$ cat src/rtl/data_cache_pkg.sv
// Shared constants for the direct-mapped write-through data cache:
// controller states, default geometry and address-field helpers.
package data_cache_pkg;

   localparam int          ADDR_W            = 32;
   localparam int          OFFSET_W          = 2;
   localparam int          DEFAULT_LINES     = 16;
   localparam logic [31:0] DEFAULT_MMIO_BASE = 32'hFFFF_F000;

   typedef enum logic [2:0] {
      IDLE,
      READ_MISS,
      WRITE_THRU,
      UNCACHED_RD,
      DONE
   } state_t;

   function automatic logic [ADDR_W-1:0] word_addr(input logic [ADDR_W-1:0] a);
      return {a[ADDR_W-1:OFFSET_W], {OFFSET_W{1'b0}}};
   endfunction

endpackage

$ cat src/rtl/dcache_array.sv
// Tag/valid/data storage for the cache: asynchronous read, synchronous write.
// Only the valid bits are reset; every write also marks its line valid.
module dcache_array
   import data_cache_pkg::*;
#(
   parameter int LINES = DEFAULT_LINES,
   parameter int IDX_W = $clog2(LINES),
   parameter int TAG_W = ADDR_W - OFFSET_W - IDX_W
) (
   input  logic             clk,
   input  logic             rst,
   input  logic [IDX_W-1:0] rd_index,
   output logic             rd_valid,
   output logic [TAG_W-1:0] rd_tag,
   output logic [31:0]      rd_data,
   input  logic             wr_en,
   input  logic [IDX_W-1:0] wr_index,
   input  logic [TAG_W-1:0] wr_tag,
   input  logic [31:0]      wr_data
);

   logic [LINES-1:0] valid;
   logic [TAG_W-1:0] tags [LINES];
   logic [31:0]      data [LINES];

   always_ff @(posedge clk) begin
      if (rst) begin
         valid <= '0;
      end else if (wr_en) begin
         valid[wr_index] <= 1'b1;
      end
   end

   // Tag and data are deliberately left unreset; valid alone qualifies them.
   always_ff @(posedge clk) begin
      if (wr_en) begin
         tags[wr_index] <= wr_tag;
         data[wr_index] <= wr_data;
      end
   end

   assign rd_valid = valid[rd_index];
   assign rd_tag   = tags[rd_index];
   assign rd_data  = data[rd_index];

endmodule

$ cat src/rtl/data_cache.sv
// Direct-mapped, write-through, no-write-allocate data cache with an uncached
// MMIO window and a single outstanding backing-memory transaction.
module data_cache
   import data_cache_pkg::*;
#(
   parameter int          LINES     = DEFAULT_LINES,
   parameter logic [31:0] MMIO_BASE = DEFAULT_MMIO_BASE
) (
   input  logic        clk,
   input  logic        rst,
   input  logic        cpu_rd,
   input  logic        cpu_wr,
   input  logic [31:0] cpu_addr,
   input  logic [31:0] cpu_wdata,
   output logic [31:0] cpu_rdata,
   output logic        cpu_stall,
   output logic        mem_req,
   output logic        mem_we,
   output logic [31:0] mem_addr,
   output logic [31:0] mem_wdata,
   input  logic [31:0] mem_rdata,
   input  logic        mem_ack
);

   localparam int IDX_W = $clog2(LINES);
   localparam int TAG_W = ADDR_W - OFFSET_W - IDX_W;

   state_t      state, next_state;
   logic [31:0] req_addr, req_wdata, ret_buf;
   logic [31:0] look_addr;
   logic        look_cacheable, hit, in_mem_state;
   logic        arr_valid, arr_wr_en;
   logic [TAG_W-1:0] arr_tag;
   logic [31:0] arr_data, arr_wr_data;

   // Lookups use the live CPU address in IDLE and the captured request otherwise.
   assign look_addr      = (state == IDLE) ? cpu_addr : req_addr;
   assign look_cacheable = look_addr < MMIO_BASE;
   assign hit            = arr_valid && (arr_tag == look_addr[ADDR_W-1:OFFSET_W+IDX_W]);
   assign in_mem_state   = (state == READ_MISS) || (state == WRITE_THRU) || (state == UNCACHED_RD);

   assign arr_wr_en   = !rst && mem_ack &&
                        ((state == READ_MISS) || ((state == WRITE_THRU) && look_cacheable && hit));
   assign arr_wr_data = (state == READ_MISS) ? mem_rdata : req_wdata;

   dcache_array #(.LINES(LINES), .IDX_W(IDX_W), .TAG_W(TAG_W)) u_array (
      .clk      (clk),
      .rst      (rst),
      .rd_index (look_addr[OFFSET_W+:IDX_W]),
      .rd_valid (arr_valid),
      .rd_tag   (arr_tag),
      .rd_data  (arr_data),
      .wr_en    (arr_wr_en),
      .wr_index (req_addr[OFFSET_W+:IDX_W]),
      .wr_tag   (req_addr[ADDR_W-1:OFFSET_W+IDX_W]),
      .wr_data  (arr_wr_data)
   );

   always_ff @(posedge clk) begin
      if (rst) begin
         state <= IDLE;
      end else begin
         state <= next_state;
      end
   end

   // A simultaneous read and write is treated as a write.
   always_comb begin
      next_state = state;
      case (state)
         IDLE: begin
            if (cpu_wr) begin
               next_state = WRITE_THRU;
            end else if (cpu_rd) begin
               if (!look_cacheable) begin
                  next_state = UNCACHED_RD;
               end else if (!hit) begin
                  next_state = READ_MISS;
               end
            end
         end
         READ_MISS, WRITE_THRU, UNCACHED_RD: begin
            if (mem_ack) begin
               next_state = DONE;
            end
         end
         DONE:    next_state = IDLE;
         default: next_state = IDLE;
      endcase
   end

   always_ff @(posedge clk) begin
      if (rst) begin
         req_addr  <= '0;
         req_wdata <= '0;
         ret_buf   <= '0;
      end else begin
         if (state == IDLE && next_state != IDLE) begin
            req_addr  <= word_addr(cpu_addr);
            req_wdata <= cpu_wdata;
         end
         if (mem_ack && (state == READ_MISS || state == UNCACHED_RD)) begin
            ret_buf <= mem_rdata;
         end else if (mem_ack && state == WRITE_THRU) begin
            ret_buf <= '0;
         end
      end
   end

   always_comb begin
      cpu_stall = 1'b0;
      cpu_rdata = '0;
      mem_req   = 1'b0;
      mem_we    = 1'b0;
      mem_addr  = '0;
      mem_wdata = '0;
      case (state)
         IDLE: begin
            if (cpu_wr || (cpu_rd && (!look_cacheable || !hit))) begin
               cpu_stall = 1'b1;
            end else if (cpu_rd) begin
               cpu_rdata = arr_data;
            end
         end
         DONE: cpu_rdata = ret_buf;
         default: begin
            if (in_mem_state) begin
               cpu_stall = 1'b1;
               mem_req   = 1'b1;
               mem_addr  = req_addr;
               mem_we    = (state == WRITE_THRU);
               mem_wdata = (state == WRITE_THRU) ? req_wdata : '0;
            end
         end
      endcase
   end

endmodule
$ cat config.mk
export PLATFORM = ihp-sg13g2
export DESIGN_NAME = data_cache
export DESIGN_NICKNAME = d
export VERILOG_FILES = /design/src/rtl/data_cache_pkg.sv /design/src/rtl/dcache_array.sv /design/src/rtl/data_cache.sv
export SDC_FILE = /design/constraint.sdc
export NUM_CORES = 1
export LEC_CHECK = 0
export BUFFER_PORTS_ARGS = -buffer_cell sg13g2_buf_2
export CAP_MARGIN = 20
export CORE_ASPECT_RATIO = 1.2
export CORE_UTILIZATION = 45
export CTS_CLUSTER_SIZE = 8
export DETAILED_ROUTE_END_ITERATION = 7
export HOLD_SLACK_MARGIN = 0.08
export PLACE_DENSITY_LB_ADDON = 0.3
export SLEW_MARGIN = 20
export SYNTH_ARGS = -nofsm -noshare
export SYNTH_HDL_FRONTEND = slang
export SYNTH_SLANG_ARGS = --single-unit
$ cat constraint.sdc
create_clock -name clk -period 7.4 [get_ports clk]
set_input_delay 1.11 -clock clk [delete_from_list [all_inputs] [get_ports clk]]
set_output_delay 1.11 -clock clk [all_outputs]
set_load 0.01 [all_outputs]
==> results.cfg, run 1 <==
[worst_setup_path]
critPathArrivalTime_ns = 4.87
setup.worst_path.end_class = output pin
start_kind = input pin
required_ns = 6.29
worst-path-max-fanout = 8
path_class = input pin to output pin

[cells_and_area]
regArea_sq_mm = 0.05100
fillCellCount = 11330
multi_input_area_sq_mm = 0.03989
areaGrowthSynthToFinish_pct = 15.20
layout-drive-gt1-share = 0.07665
final_cells = 5585
final_nets = 5682

[timing]
drv_fanout = 1
slew_violations = 0
period_needed_ns = 5.976
finClkSkew_ns = 0.02936
max-slew-margin-rel = 0.6502
tns_ns = 0
setup_violations = 0
fmax_ghz = 0.1673
worstMarginPinSlew_ns = 0.8770
rsz0062_at_grt = false
fin_crit_sh = 0.8076
hold_violations = 0

[power_and_ir_drop]
power_density_mw_per_mm2 = 131.2
ir_worst_vdd_mv = 4.270
p_total_mw = 14.82
p_leak_nw = 7154

[detailed_routing]
via_count = 34930
drtIter0Drc = 1925
dr.pass1.iters = 5
routed_wirelength_mm = 209.2
wl_per_cell_um = 37.46
vias_per_cell = 6.254
drc = 0
ant_nets = 0

[clock_tree]
cts_buffers = 180
post_cts_resized = 0
clk_pin_slew_worst_paths_ns = 0.02
holdBufCountCts = 0
cts_tree = done
clock_latency_ns = 0.43
postCtsSetupRepairBufs = 0
cts_root_buf = buf_16
clock_sinks = 1041
clockBufferDepth = 4
cts_max_level = 5

[outcome]
status = finished with violations
violations = max-fanout violations

[logic_synthesis]
synth_top_area_share = 0.5203
yosys_warnings = 1
syn_inst = 4098
synth_area_sq_mm = 0.09802
ys_seq_area_frac = 0.5203
synth_seq_cells = 1041
synthTopCellsByArea = dfrbpq_1 (52%), mux2_1 (21%), mux4_1 (8.3%)
yosys.area.top_type = dfrbpq_1
ys_types = 39
syn_avg_cell_area_sq_um = 23.92

[run]
cap_violations = 0

[global_route]
grt_pass1_wl_mm = 303.5
track_usage = 0.1054
grt_max_degree = 17
use_metal2 = 0.2508
grt_pass1_vias = 36970
antenna_found_initial = 0
busiest_layer = Metal2
grt_util_metal4 = 0.001950
grt-ovfl-total = 0
use_metal3 = 0.1757

[floorplanning]
core_sq_mm = 0.2157
row_count = 134
die_w_um = 461.1
start_util = 0.4545
die_height_um = 546.3
n_tap_cell = 0
ios = 200
dieArea_sq_mm = 0.2519

[worst_hold_path]
worstHoldPathType = flip-flop to flip-flop

[placed_design]
port_buffers = 195
dp_hpwl_mm = 157.6
dp.cells = 5399
gpl.final_weighted_congestion = 0.5240
[cell families (layout without fill, tap and decap cells)]
family / count (synthesis) / in the layout / synth area share
multiplexers: 1375 / 1375 / 0.2981
flip-flops: 1041 / 1041 / 0.5203
AND/OR/NAND/NOR: 801 / 801 / 0.07376
buffers and inverters: 553 / 998 / 0.07265
AO/OA/AOI/OAI: 307 / 307 / 0.03223
XOR/XNOR: 19 / 19 / 0.002814
other: 2 / 1044 / 0.0001481
[routing by layer]
layer	vias to the layer above	share of wire	routed length (um)
Metal3	809	0.46	96170
Metal1	17680	-	-
Metal5	-	0.0013	276
Metal4	25	0.030	6226
Metal2	16410	0.51	106500
[registers in the layout, summed over array words and instances (netlist names)]
| register | flops |
|---|---|
| req_addr | 30 |
| req_wdata | 32 |
| ret_buf | 32 |
| state | 3 |
| u_array.data | 512 |
| u_array.tags | 416 |
| u_array.valid | 16 |
[worst max-delay path, stage by stage]
cell and delay (ns):
buf_2 0.14, nor2b_1 0.18, a22oi_1 0.52, buf_1 0.34
buf_1 0.27, nand2_1 0.12, nand3_1 0.06, nand4_1 0.28
nand2_1 0.10, mux2_1 0.11, nand4_1 0.36, or3_1 0.45
buf_1 0.18, buf_1 0.14, buf_1 0.20, o21ai_1 0.15
buf_2 0.12
[metrics by stage]
step,setup WS (ns),hold WS (ns),utilization,cell area [sq um]
global route,1.112,0.3095,0.5236,112900
detailed placement,1.404,0.2901,0.4849,104600
CTS,1.391,0.2974,0.5236,112900
global placement,1.423,0.2844,0.4849,104600
finish,1.424,0.2998,0.5236,112900
floorplan,3.280,0.2726,-,105600
[cells in the mapped netlist, drive strengths merged]
library cell	count
mux2	1161
dfrbpq	1041
buf	463
mux4	214
nand2	207
nor2b	135
nand3	114
a22oi	91
o21ai	91
inv	90
and2	88
a21oi	85
nor2	56
nand2b	50
nor3	48
nand4	39
a221oi	31
nor4	28
or2	17
xnor2	11
a21o	9
xor2	8
and3	6
or3	5
and4	3
or4	3
nand3b	2
tiehi	1
tielo	1
[worst paths after layout]
path                                        start                 to  slack (ns)  cells past startpoint
worst max-delay path                  cpu_addr[4]      cpu_rdata[12]        1.42                     17
worst max register to register           state[2]       req_wdata[8]        2.23                     19
worst min-delay path            u_array.valid[10]  u_array.valid[10]        0.30                      2
worst min register to register  u_array.valid[10]  u_array.valid[10]        0.30                      2
[where the power goes]
group | internal, mW | total [mW] | switching [mW]
Combinational | 0.702 | 1.47 | 0.772
Clock | 3.62 | 5.41 | 1.79
Sequential | 7.85 | 7.93 | 0.0802
Total | 12.2 | 14.8 | 2.64
[cell usage in the layout, fill, tap and decap left out, types with 3 or more instances in the layout]
| cell type | Yosys | layout |
|---|---|---|
| a21o_1 | 9 | 9 |
| a21oi_1 | 83 | 83 |
| a221oi_1 | 31 | 31 |
| a22oi_1 | 91 | 91 |
| and2_1 | 88 | 88 |
| and3_1 | 6 | 6 |
| and4_1 | 3 | 3 |
| buf_1 | 225 | 517 |
| buf_16 | 26 | 184 |
| buf_2 | 42 | 206 |
| dfrbpq_1 | 1041 | 1041 |
| inv_1 | 90 | 91 |
| mux2_1 | 1159 | 1159 |
| mux4_1 | 214 | 214 |
| nand2_1 | 205 | 205 |
| nand2b_1 | 50 | 50 |
| nand3_1 | 114 | 114 |
| nand4_1 | 39 | 39 |
| nor2_1 | 49 | 49 |
| nor2_2 | 7 | 7 |
| nor2b_1 | 135 | 135 |
| nor3_1 | 30 | 30 |
| nor3_2 | 18 | 18 |
| nor4_1 | 21 | 21 |
| nor4_2 | 7 | 7 |
| o21ai_1 | 91 | 91 |
| or2_1 | 17 | 17 |
| or3_1 | 5 | 5 |
| or4_1 | 3 | 3 |
| tiehi | 1 | 1041 |
| xnor2_1 | 11 | 11 |
| xor2_1 | 8 | 8 |
[cell type report]
class,count,share of cell area
Antenna cell,1,0.00004820
Clock buffer,184,0.07391
Clock inverter,1,0.00004820
Inverter,90,0.004338
Multi-Input combinational cell,2502,0.3533
Sequential cell,1041,0.4516
Tie cell,1043,0.06703
Timing Repair Buffer,723,0.04978
Power figures use the tool's default switching activity.
==> run 2, diff against run 1 <==
==> constraint.sdc (replaced) <==
create_clock -name clk -period 6.2 [get_ports clk]
set_input_delay 0.93 -clock clk [delete_from_list [all_inputs] [get_ports clk]]
set_output_delay 0.93 -clock clk [all_outputs]
set_load 0.01 [all_outputs]
==> run 2 against run 1 <==
  * The flow still finishes with violations (max-fanout violations)
  * Register-to-register slack worse by 1.2 ns
  * Sequential power up 19%
  * Wire length up 0.45%
  * Largest power group unchanged
  * Clock power up 19%
  * Sequential share of layout area down 0.12 points
  * Count of clock-buffer cells in the layout unchanged
  * Clock skew down 0.012 ns
  * Critical path depth unchanged
==> results.cfg, run 2 (same netlist as run 1, synthesis figures left out) <==
[placed_design]
placedInstanceArea_sq_mm = 0.1049
dp.cells = 5426
dp_hpwl_mm = 158.1
gpl.final_weighted_congestion = 0.5162
port_buffers = 195

[clock_tree]
clockBufferDepth = 4
holdBufCountCts = 0
cts_tree = done
clk_pin_slew_worst_paths_ns = 0.02
cts_max_level = 5
post_cts_resized = 0
postCtsSetupRepairBufs = 0
clock_sinks = 1041
cts_root_buf = buf_16
cts_buffers = 180
clock_latency_ns = 0.42

[floorplanning]
dieArea_sq_mm = 0.2519
start_util = 0.4545
ios = 200
core_sq_mm = 0.2157
die_height_um = 546.3
n_tap_cell = 0
die_w_um = 461.1
row_count = 134

[cells_and_area]
areaGrowthSynthToFinish_pct = 15.51
final_cells = 5611
top_regs = u_array.data: 512 flops, u_array.tags: 416 flops
regArea_sq_mm = 0.05100
final_area_sq_mm = 0.1132
layout_common_cells = mux2_1 (1159), dfrbpq_1 (1041), tiehi (1041)
fillCellCount = 11300
multi_input_area_sq_mm = 0.03989
final_nets = 5709
diodes = 0
top_register = u_array.data
layout_commonest_cell = mux2_1
largest_reg_flops = 512
layout-drive-gt1-share = 0.08269

[power_and_ir_drop]
p_leak_nw = 7139
power_density_mw_per_mm2 = 156.4
p_total_mw = 17.71
power_switching_mw = 3.171
power_frac_clock = 0.365
pwr-share-seq = 0.534
power.internal_mw = 14.53
p_comb_frac = 0.100
ir_worst_vdd_mv = 3.837
p_sw_frac = 0.1791

[detailed_routing]
ant_nets = 0
drtIter0Drc = 1968
via_count = 34950
vias_per_cell = 6.229
routed_wirelength_mm = 210.1
wl_per_cell_um = 37.45
drc = 0
dr.pass1.iters = 5

[worst_setup_path]
setup.worst_path.end_class = output pin
start_kind = input pin
critPathArrivalTime_ns = 4.54
cp_top_family = buffers and inverters
max_stage_delay_ns = 0.44
path_class = input pin to output pin
slowest_stage = or3_1
cpMostUsedCell = buf_1
path_buf_inv = 8
path_cells = buf_2, nor2b_1, a22oi_1, buf_2, buf_1, buf_1, a221oi_1, nor3_1, o21ai_1, mux2_1, nand4_1, buf_1, or3_1, buf_4, buf_1, o21ai_1, buf_2
worst-path-max-fanout = 8
required_ns = 5.27

[outcome]
status = finished with violations
violations = max-fanout violations

[worst_hold_path]
worstHoldPathType = flip-flop to flip-flop

[timing]
fmax_ghz = 0.1829
drv_fanout = 1
setup_violations = 0
period_needed_ns = 5.468
slew_violations = 0
holdWs_ns = 0.2994
rsz0062_at_grt = false
tns_ns = 0
max-slew-margin-rel = 0.5919
worstMarginPinSlew_ns = 1.023
hold_violations = 0
fin_crit_sh = 0.8820
finClkSkew_ns = 0.01755

[global_route]
antenna_found_initial = 2
grt-ovfl-total = 0
grt_pass1_vias = 36820
track_usage = 0.1057
grt_max_degree = 17
grt_pass1_wl_mm = 304.0

[run]
cap_violations = 0
[run 2: per-layer routing]
| layer | up-vias | GRT usage | routed length, um |
|---|---|---|---|
| Metal1 | 17740 | - | - |
| Metal2 | 16460 | 0.2524 | 107800 |
| Metal3 | 739 | 0.1758 | 96700 |
| Metal4 | 12 | 0.001355 | 5411 |
| Metal5 | - | 0.0003470 | 277 |
[run 2: through the flow]
step | setup slack, ns | util
floorplan | 2.440 | -
global placement | 0.6488 | 0.4863
detailed placement | 0.6034 | 0.4863
CTS | 0.7053 | 0.5250
global route | 0.4355 | 0.5250
finish | 0.7316 | 0.5250
[run 2: area by class of cell]
class                           count  share of cell area
Clock buffer                      184             0.07371
Tie cell                         1043             0.06685
Sequential cell                  1041              0.4504
Multi-Input combinational cell   2502              0.3523
Clock inverter                      1          0.00004807
Inverter                           90            0.004327
Timing Repair Buffer              750             0.05234
[run 2: worst register-to-register path, stage by stage, from the launching register on]
cell and delay [ns]:
dfrbpq_1 0.22, buf_1 0.19, or3_1 0.26, buf_1 0.27, buf_1 0.19, buf_1 0.28, buf_1 0.29, mux4_1 0.30
a22oi_1 0.10, nand4_1 0.31, nand3_1 0.14, a21oi_1 0.09, nand4_1 0.06, buf_1 0.19, buf_1 0.23, buf_1 0.21
nor3_1 0.08, a22oi_1 0.70, buf_4 0.38, buf_1 0.31, mux2_1 0.24
[run 2: power by group through the flow]
stage | clock network (mW) | logic [mW] | registers [mW]
6_report | 6.46 | 1.78 | 9.46
3_5_place_dp | 0 | 1.76 | 9.54
4_1_cts | 6.48 | 1.77 | 9.46
2_1_floorplan | 0 | 1.41 | 9.48
5_1_grt | 6.72 | 1.90 | 9.48
3_3_place_gp | 0 | 1.75 | 9.53
[run 2: final timing paths]
| check | start | endpoint | slack (ns) | cells past startpoint |
|---|---|---|---|---|
| setup / recovery | cpu_addr[4] | cpu_rdata[11] | 0.73 | 17 |
| hold / removal | u_array.valid[9] | u_array.valid[9] | 0.30 | 2 |
| setup reg to reg | state[2] | u_array.tags[15][16] | 1.06 | 20 |
| hold reg to reg | u_array.valid[9] | u_array.valid[9] | 0.30 | 2 |
==> run 3, diff against run 2 <==
--- a/config.mk
+++ b/config.mk
@@ -12,7 +12,7 @@
 export CTS_CLUSTER_SIZE = 8
 export DETAILED_ROUTE_END_ITERATION = 7
 export HOLD_SLACK_MARGIN = 0.08
-export PLACE_DENSITY_LB_ADDON = 0.3
+export PLACE_DENSITY = 0.63
 export SLEW_MARGIN = 20
 export SYNTH_ARGS = -nofsm -noshare
 export SYNTH_HDL_FRONTEND = slang
==> run 3 against run 2 <==
  * The run still ends with max-fanout violations unresolved
  * Clock skew is 0.010 ns higher
  * Non-clock buffer count is 7 lower
  * Hold slack better by 0.0072 ns
  * Critical endpoint is now cpu_rdata[25]
==> results.cfg, run 3 (same netlist as run 1, synthesis figures left out) <==
[power_and_ir_drop]
power_density_mw_per_mm2 = 156.4
p_total_mw = 17.70
p_leak_nw = 7150
ir_worst_vdd_mv = 5.992

[worst_setup_path]
cpMostUsedCell = buf_1
cp_top_family = buffers and inverters
slowest_stage = or3_1
path_class = flip-flop to output pin
path_depth = 17
worst-path-max-fanout = 8
path_cells = buf_1, nor3_2, buf_1, mux2_1, buf_2, buf_1, mux4_1, a22oi_1, nand3_1, xnor2_1, nand4_1, or4_1, or3_1, buf_4, buf_1, o21ai_1, buf_2
critPathArrivalTime_ns = 4.64
setup.worst_path.end_class = output pin
ff2ff_path_depth = 19
max_stage_delay_ns = 0.48
path_buf_inv = 7
crit_start = state[2]
reg2reg_setup_slack_ns = 1.17
r2r-end = req_wdata[24]
start_kind = flip-flop
required_ns = 5.27
worstReg2RegStart = state[2]
cp-endpoint = cpu_rdata[25]

[clock_tree]
cts_tree = done
holdBufCountCts = 0
postCtsSetupRepairBufs = 0
clockBufferDepth = 4
cts_max_level = 5
cts_buffers = 180
cts_root_buf = buf_16
clock_latency_ns = 0.43
clock_sinks = 1041
post_cts_resized = 0
clk_pin_slew_worst_paths_ns = 0.03

[global_route]
track_usage = 0.1072
grt_max_degree = 17
grt_pass1_wl_mm = 306.2
grt_pass1_vias = 36910
antenna_found_initial = 2
grt-ovfl-total = 0

[detailed_routing]
drc = 0
metal4_length_mm = 5.594
drtIter0Drc = 1778
dr.pass1.iters = 5
topRoutingLayerUsed = Metal5
via_count = 34990
ant_nets = 0
wl_metal3_mm = 97.88
wl_metal2_mm = 108.4
routed_wirelength_mm = 212.2
wl_per_cell_um = 37.85
vias_per_cell = 6.243

[placed_design]
dp.cells = 5419
dp_hpwl_mm = 159.2
gpl.final_weighted_congestion = 0.5064
port_buffers = 195

[worst_hold_path]
min_from = u_array.valid[13]
worstHoldPathType = flip-flop to flip-flop

[cells_and_area]
layout-drive-gt1-share = 0.08530
fillCellCount = 11280
final_nets = 5702
layout_commonest_cell = mux2_1
areaGrowthSynthToFinish_pct = 15.50
top_register = u_array.data
final_cells = 5605
multi_input_area_sq_mm = 0.03989
largest_reg_flops = 512
top_regs = u_array.data: 512 flops, u_array.tags: 416 flops
layout_common_cells = mux2_1 (1159), dfrbpq_1 (1041), tiehi (1041)
regArea_sq_mm = 0.05100

[timing]
drv_fanout = 2
setup_violations = 0
slew_violations = 0
fin_crit_sh = 0.8982
hold_violations = 0
period_needed_ns = 5.569
rsz0062_at_grt = false
finClkSkew_ns = 0.02772
worstMarginPinSlew_ns = 0.9661
tns_ns = 0
max-slew-margin-rel = 0.6147
fmax_ghz = 0.1796

[floorplanning]
row_count = 134
dieArea_sq_mm = 0.2519
die_height_um = 546.3
n_tap_cell = 0
ios = 200
die_w_um = 461.1
core_sq_mm = 0.2157
start_util = 0.4545

[run]
cap_violations = 0

[outcome]
violations = max-fanout violations
status = finished with violations
run 3: cell types whose count changed in the layout (fill, tap and decap cells not counted), sizes merged:
cell,delta
buf,-7
antennanp,+1
run 3: final cells by class:
| cell class | count | area share |
|---|---|---|
| diodes | 1 | 0.00004808 |
| multi-input cells | 2502 | 0.3523 |
| flip-flops and latches | 1041 | 0.4504 |
| clock inverters | 1 | 0.00004808 |
| inverters | 90 | 0.004327 |
| clock buffers | 184 | 0.07372 |
| tie cells | 1043 | 0.06686 |
| repair buffers | 743 | 0.05226 |
run 3: per-layer routing:
layer	track usage	up-vias
Metal3	0.1798	709
Metal2	0.2534	16550
Metal1	-	17720
Metal4	0.001736	18
Metal5	0.0003470	-
run 3: how the worst min path moves through the flow:
stage	to	slack (ns)	depth (start not counted)
floorplan	u_array.valid[8]	0.27	2
global placement	u_array.valid[15]	0.29	2
detailed placement	u_array.valid[13]	0.30	2
CTS	u_array.valid[13]	0.30	2
global route	u_array.valid[12]	0.32	2
finish	u_array.valid[13]	0.31	2
run 3: where the power goes:
part / switching, mW / total, mW / internal, mW
clock: 2.15 / 6.47 / 4.32
sequential: 0.102 / 9.47 / 9.37
combinational: 0.922 / 1.76 / 0.838
total: 3.17 / 17.7 / 14.5
run 3: through the flow:
step | instance area (sq um) | hold slack (ns) | setup slack [ns] | utilization
4_1_cts | 113200 | 0.3040 | 0.5870 | 0.5250
3_5_place_dp | 104900 | 0.2975 | 0.6973 | 0.4863
5_1_grt | 113200 | 0.3164 | 0.2909 | 0.5250
3_3_place_gp | 104900 | 0.2857 | 0.7443 | 0.4863
6_report | 113200 | 0.3066 | 0.6314 | 0.5250
2_1_floorplan | 105600 | 0.2726 | 2.440 | -
run 3: worst register-to-register path, stage delays in order (launching register included):
cell,delay [ns]
dfrbpq_1,0.22
buf_1,0.15
nor3_2,0.33
buf_1,0.24
mux2_1,0.30
buf_2,0.28
buf_1,0.34
mux4_1,0.31
a22oi_1,0.12
nand3_1,0.21
xnor2_1,0.19
nand4_1,0.06
or4_1,0.16
nor2_2,0.10
buf_1,0.14
a221oi_1,0.59
buf_2,0.44
buf_1,0.23
buf_1,0.25
mux2_1,0.22
